## config.mk

```make
export PLATFORM = asap7
export DESIGN_NAME = csr_regfile
export DESIGN_NICKNAME = d
export VERILOG_FILES = /design/src/rtl/csr_regfile.sv
export SDC_FILE = /design/constraint.sdc
export NUM_CORES = 1
export LEC_CHECK = 0
export ABC_AREA = 1
export BUFFER_PORTS_ARGS = -buffer_cell BUFx2_ASAP7_75t_R
export CAP_MARGIN = 5
export CORE_ASPECT_RATIO = 2
export CORE_MARGIN = 2.5
export CORE_UTILIZATION = 54
export CORNER = BC
export DETAILED_ROUTE_END_ITERATION = 10
export PLACE_DENSITY_LB_ADDON = 0.12
export SLEW_MARGIN = 20
export SYNTH_ARGS = -nofsm -noshare
export SYNTH_HDL_FRONTEND = slang
export SYNTH_SLANG_ARGS = --single-unit
```

## constraint.sdc

```tcl
# times in ps, capacitances in fF
create_clock -name clk -period 600 [get_ports clk]
set_input_delay 120 -clock clk [delete_from_list [all_inputs] [get_ports clk]]
set_output_delay 120 -clock clk [all_outputs]
set_load 1 [all_outputs]
```

## src/rtl/csr_regfile.sv

```systemverilog
// Machine-mode CSR file: mstatus/mie/mtvec/mepc/mcause/mip with trap entry and MRET.
// Define CSR_MCYCLE_EN to add a 64-bit cycle counter at 0xB00 (low) / 0xB80 (high).
module csr_regfile #(
    parameter int DW = 32
) (
    input  logic          clk,
    input  logic          rst_n,
    input  logic [11:0]   csr_addr,
    input  logic [1:0]    csr_op,
    input  logic [DW-1:0] csr_wdata,
    output logic [DW-1:0] csr_rdata,
    input  logic [DW-1:0] pc_in,
    input  logic          timer_irq,
    input  logic          ext_irq,
    input  logic          intr_flag,
    input  logic          is_mret,
    output logic [DW-1:0] mstatus_reg,
    output logic [DW-1:0] mie_reg,
    output logic [DW-1:0] mtvec_reg,
    output logic [DW-1:0] mepc_reg,
    output logic [DW-1:0] mcause_reg,
    output logic [DW-1:0] mip_reg,
    output logic          illegal_csr
);

    localparam logic [11:0] ADDR_MSTATUS = 12'h300;
    localparam logic [11:0] ADDR_MIE     = 12'h304;
    localparam logic [11:0] ADDR_MTVEC   = 12'h305;
    localparam logic [11:0] ADDR_MEPC    = 12'h341;
    localparam logic [11:0] ADDR_MCAUSE  = 12'h342;
    localparam logic [11:0] ADDR_MIP     = 12'h344;
`ifdef CSR_MCYCLE_EN
    localparam logic [11:0] ADDR_MCYCLE  = 12'hB00;
    localparam logic [11:0] ADDR_MCYCLEH = 12'hB80;
`endif

    localparam logic [DW-1:0] MSTATUS_MASK = DW'(32'h0000_0088);
    localparam logic [DW-1:0] MIE_MASK     = DW'(32'h0000_0880);
    localparam logic [DW-1:0] MTVEC_MASK   = ~(DW'(32'h0000_0002));
    localparam logic [DW-1:0] MEPC_MASK    = ~(DW'(32'h0000_0003));
    localparam logic [DW-1:0] CAUSE_EXT    = {1'b1, (DW-1)'(11)};
    localparam logic [DW-1:0] CAUSE_TIMER  = {1'b1, (DW-1)'(7)};

    logic [DW-1:0] mstatus_q, mstatus_d;
    logic [DW-1:0] mie_q, mie_d;
    logic [DW-1:0] mtvec_q, mtvec_d;
    logic [DW-1:0] mepc_q, mepc_d;
    logic [DW-1:0] mcause_q, mcause_d;
    logic [DW-1:0] mip_q, mip_d;
`ifdef CSR_MCYCLE_EN
    logic [63:0]   mcycle_q, mcycle_d;
`endif

    logic          csr_we;
    logic          csr_mapped;
    logic [DW-1:0] rdata_c;
    logic [DW-1:0] wval;

    // Read mux and operand merge; wval is the raw (unmasked) value the instruction asks for.
    always_comb begin
        csr_we     = (csr_op != 2'b00);
        csr_mapped = 1'b1;
        rdata_c    = '0;
        case (csr_addr)
            ADDR_MSTATUS: rdata_c = mstatus_q;
            ADDR_MIE:     rdata_c = mie_q;
            ADDR_MTVEC:   rdata_c = mtvec_q;
            ADDR_MEPC:    rdata_c = mepc_q;
            ADDR_MCAUSE:  rdata_c = mcause_q;
            ADDR_MIP:     rdata_c = mip_q;
`ifdef CSR_MCYCLE_EN
            ADDR_MCYCLE:  rdata_c = DW'(mcycle_q[31:0]);
            ADDR_MCYCLEH: rdata_c = DW'(mcycle_q[63:32]);
`endif
            default:      csr_mapped = 1'b0;
        endcase
        case (csr_op)
            2'b01:   wval = csr_wdata;
            2'b10:   wval = rdata_c | csr_wdata;
            2'b11:   wval = rdata_c & ~csr_wdata;
            default: wval = rdata_c;
        endcase
    end

    assign csr_rdata   = rdata_c;
    assign illegal_csr = csr_we & ~csr_mapped;

    always_comb begin
        mstatus_d = mstatus_q;
        mie_d     = mie_q;
        mtvec_d   = mtvec_q;
        mepc_d    = mepc_q;
        mcause_d  = mcause_q;
        mip_d     = '0;
        mip_d[7]  = timer_irq;
        mip_d[11] = ext_irq;

        if (csr_we) begin
            case (csr_addr)
                ADDR_MSTATUS: mstatus_d = wval & MSTATUS_MASK;
                ADDR_MIE:     mie_d     = wval & MIE_MASK;
                ADDR_MTVEC:   mtvec_d   = wval & MTVEC_MASK;
                ADDR_MEPC:    mepc_d    = wval & MEPC_MASK;
                ADDR_MCAUSE:  mcause_d  = wval;
                default:      ;
            endcase
        end

        // Trap and MRET are applied last so they override a same-cycle CSR write.
        if (intr_flag) begin
            mepc_d       = pc_in & MEPC_MASK;
            mcause_d     = (mie_q[11] & mip_q[11]) ? CAUSE_EXT : CAUSE_TIMER;
            mstatus_d    = '0;
            mstatus_d[7] = mstatus_q[3];
        end else if (is_mret) begin
            mstatus_d    = '0;
            mstatus_d[3] = mstatus_q[7];
            mstatus_d[7] = 1'b1;
        end
    end

`ifdef CSR_MCYCLE_EN
    // A CSR write to either half replaces it and holds the counter for that cycle.
    always_comb begin
        mcycle_d = mcycle_q + 64'd1;
        if (csr_we && csr_addr == ADDR_MCYCLE) begin
            mcycle_d = {mcycle_q[63:32], wval[31:0]};
        end else if (csr_we && csr_addr == ADDR_MCYCLEH) begin
            mcycle_d = {wval[31:0], mcycle_q[31:0]};
        end
    end
`endif

    always_ff @(posedge clk) begin
        if (!rst_n) begin
            mstatus_q <= '0;
            mie_q     <= '0;
            mtvec_q   <= '0;
            mepc_q    <= '0;
            mcause_q  <= '0;
            mip_q     <= '0;
`ifdef CSR_MCYCLE_EN
            mcycle_q  <= '0;
`endif
        end else begin
            mstatus_q <= mstatus_d;
            mie_q     <= mie_d;
            mtvec_q   <= mtvec_d;
            mepc_q    <= mepc_d;
            mcause_q  <= mcause_d;
            mip_q     <= mip_d;
`ifdef CSR_MCYCLE_EN
            mcycle_q  <= mcycle_d;
`endif
        end
    end

    assign mstatus_reg = mstatus_q;
    assign mie_reg     = mie_q;
    assign mtvec_reg   = mtvec_q;
    assign mepc_reg    = mepc_q;
    assign mcause_reg  = mcause_q;
    assign mip_reg     = mip_q;

endmodule

```

==> results by group <==
Synth
  – Mapped Area: 105 sq um
  – Area share of the largest cell type after synthesis: 0.275
  – Number of synthesized register bits: 99
  – Count leader, synth: INVx1
  – Yosys top cell by area: DFFHQNx1
  – Yosys warnings: 1
  – Ys flop type: DFFHQNx1
  – Synth cell count leaders: INVx1, BUFx2, DFFHQNx1
  – Avg Cell Area, Syn: 0.110 sq um
  – Distinct cells, synth: 32
  – Synth async-reset ratio: 0
  – Synth top area cells: DFFHQNx1, BUFx2, AOI21x1
  – Sequential fraction of the synthesis area: 0.275
  – Mapped Cells: 955

GRT
  – Largest net degree at the start of global routing: 44
  – Global-route wire length before repair: 4910 um
  – Vias in the first global route: 8,030
  – Overflow after GRT: 0
  – GRT Util Overall: 0.107

Routing
  – Drt first pass iters: 4
  – WL M2: 1110 um
  – Total wire length: 3380 um
  – DR WL M3: 1520 um
  – DR DRC count: 0
  – Detailed Route Iter0 Violations: 121
  – Via count: 8,452
  – Wire per inst: 2.63 um
  – Via density: 6.59
  – DR WL M4: 521 um
  – ANT nets after route: 0

Critical path
  – Data required, critical path: 480 ps
  – CP Capture Type: primary output
  – Worst path most repeated cell: BUFx2
  – Worst r2r path cells: 7
  – CP cell instances: BUFx2 -> INVx2 -> NOR2x1 -> NAND2x1 -> NOR2x2 -> NAND2x2 -> INVx1 -> AOI22x1 -> OAI21x1 -> BUFx2
  – Worst r2r src: mstatus_reg[7]
  – Slowest stage delay, CP: 66 ps
  – Worst setup SP type: input port
  – Max FO, Critical Path: 23
  – Kind of critical path: in -> out
  – Critical R2R Capture: mepc_reg[7]
  – Arr. time, crit path: 392 ps
  – Slowest CP cell: INVx1
  – R2r setup slk: 439 ps

Final layout
  – Nets: 1,217
  – Multi-input gate area: 56.3 sq um
  – Syn-to-layout area delta: 14.0%
  – Storage cell area: 28.9 sq um
  – Fin area: 120 sq um
  – Largest register FFs: 32
  – Share of layout cells above drive strength 1: 0.293
  – Inserted Diodes: 0
  – Post-route insts no fill: 1,282
  – FILL cells: 1,178

Clocking
  – CTS tree: done
  – # Post-CTS Setup Buffers: 0
  – Cts bufs inserted: 9
  – Hold-fix buffers, CTS: 0
  – Worst-path clk slew: 23 ps
  – CTS root buffer: BUFx4
  – Post-CTS sizing: 0
  – Clock Tree Buf Depth: 2
  – Clock sinks: 99
  – Clk Latency, worst-skew pair: 51 ps
  – H-tree depth: 3

Die
  – Core Area: 191 sq um
  – Num ports: 309
  – Initial Util: 0.550
  – Die area: 368 sq um
  – Die W: 14.9 um
  – Row cnt: 72
  – Die height: 24.7 um

Timing
  – RSZ-0062 raised after global routing: no
  – Actual slew at the worst max-slew pin: 171 ps
  – Final worst setup slack: 87.7 ps
  – Hold Slack: 46.0 ps
  – Max Slew Vio Count: 0
  – Highest clock rate: 1950 MHz
  – Final Hold Vio Count: 0
  – Tcrit/Tclk final: 0.854
  – Max_slew headroom: 0.465
  – Clk_skew: 3.60 ps
  – Setup TNS: 0 ps
  – Tmin final: 512 ps
  – # setup viols final: 0

Placed design
  – Placed Cells incl. Taps: 1,266
  – Port Buf Inserts: 213
  – Routability-driven placement congestion ratio: 0.557
  – Dpl cell area: 118 sq um
  – HPWL after detailed placement: 2590 um
  – Dpl ws: 90.2 ps

Pwr
  – VDD IR max: 2.07 mV
  – PwrDens: 4640 mW/mm^2
  – Leak Pwr: 67.7 nW

Hold path
  – Cell depth of the worst hold path: 1
  – WHS Endpoint: mtvec_reg[30]
  – Hold Crit Start: mtvec_reg[30]
  – Worst Hold Class: reg -> reg

Job
  – Max-cap check violation count: 0

Status
  – Status: finished clean
-- metal layers --
layer | global-route usage | vias to the layer above
M1 | - | 3239
M2 | 0.198 | 4452
M3 | 0.207 | 607
M4 | 0.0751 | 152
M5 | 0.0480 | 2
M6 | 0 | 0
M7 | 0 | -
-- cells in the final DEF, fill, tap and decap left out --
master	count
BUFx2	215
INVx1	175
DFFHQNx1	99
TIELOx1	93
AO21x1	85
AOI21x1	73
NOR2x1	69
NAND2x1	69
OA21x2	69
OAI21x1	36
AND3x1	30
OAI22x1	28
AOI211x1	25
NAND3x1	12
AND2x2	10
BUFx4	9
BUFx3	7
NOR2x2	6
NAND2x2	4
AO221x1	4
INVx2	3
AOI22x1	3
INVx3	3
OR2x2	2
BUFx12	2
AND2x4	1
NOR3x1	1
AO32x1	1
AND4x1	1
INVx4	1
BUFx24	1
BUFx6f	1
-- metrics by stage --
stage | utilization | power (mW)
2_1_floorplan | - | 0.370
3_3_place_gp | 0.616 | 0.387
3_5_place_dp | 0.616 | 0.387
4_1_cts | 0.627 | 0.554
5_1_grt | 0.627 | 0.568
6_report | 0.627 | 0.556
-- power breakdown --
group	total, mW	internal (mW)	switching, mW
clock network	0.177	0.0866	0.0900
registers	0.262	0.256	0.00598
logic	0.117	0.0471	0.0698
-- final cells by class --
class | count | area share
clock buffers | 14 | 0.0164
clock inverters | 2 | 0.00122
inverters | 180 | 0.0667
multi-input cells | 529 | 0.470
flip-flops and latches | 99 | 0.241
well taps | 144 | 0.0350
tie cells | 93 | 0.0339
repair buffers | 221 | 0.136
-- critical path: cells and delay by family --
| kind | cells | cell delay [ps] |
|---|---|---|
| AO/OA/AOI/OAI | 2 | 46 |
| buffers and inverters | 4 | 104 |
| AND/OR/NAND/NOR | 4 | 101 |
-- worst max-delay path by stage --
stage	start	end
finish	csr_addr[6]	csr_rdata[2]
global route	csr_addr[10]	csr_rdata[2]
CTS	csr_addr[6]	csr_rdata[2]
detailed placement	csr_addr[6]	csr_rdata[2]
global placement	csr_addr[6]	csr_rdata[2]
floorplan	csr_addr[10]	csr_rdata[10]
-- cells by family after synthesis --
logic type | share of synthesized area
compound gates | 0.350
buf+inv | 0.189
flops | 0.275
other cells | 0.000416
simple gates | 0.186
Note: power is estimated with default switching activity, not from simulation.
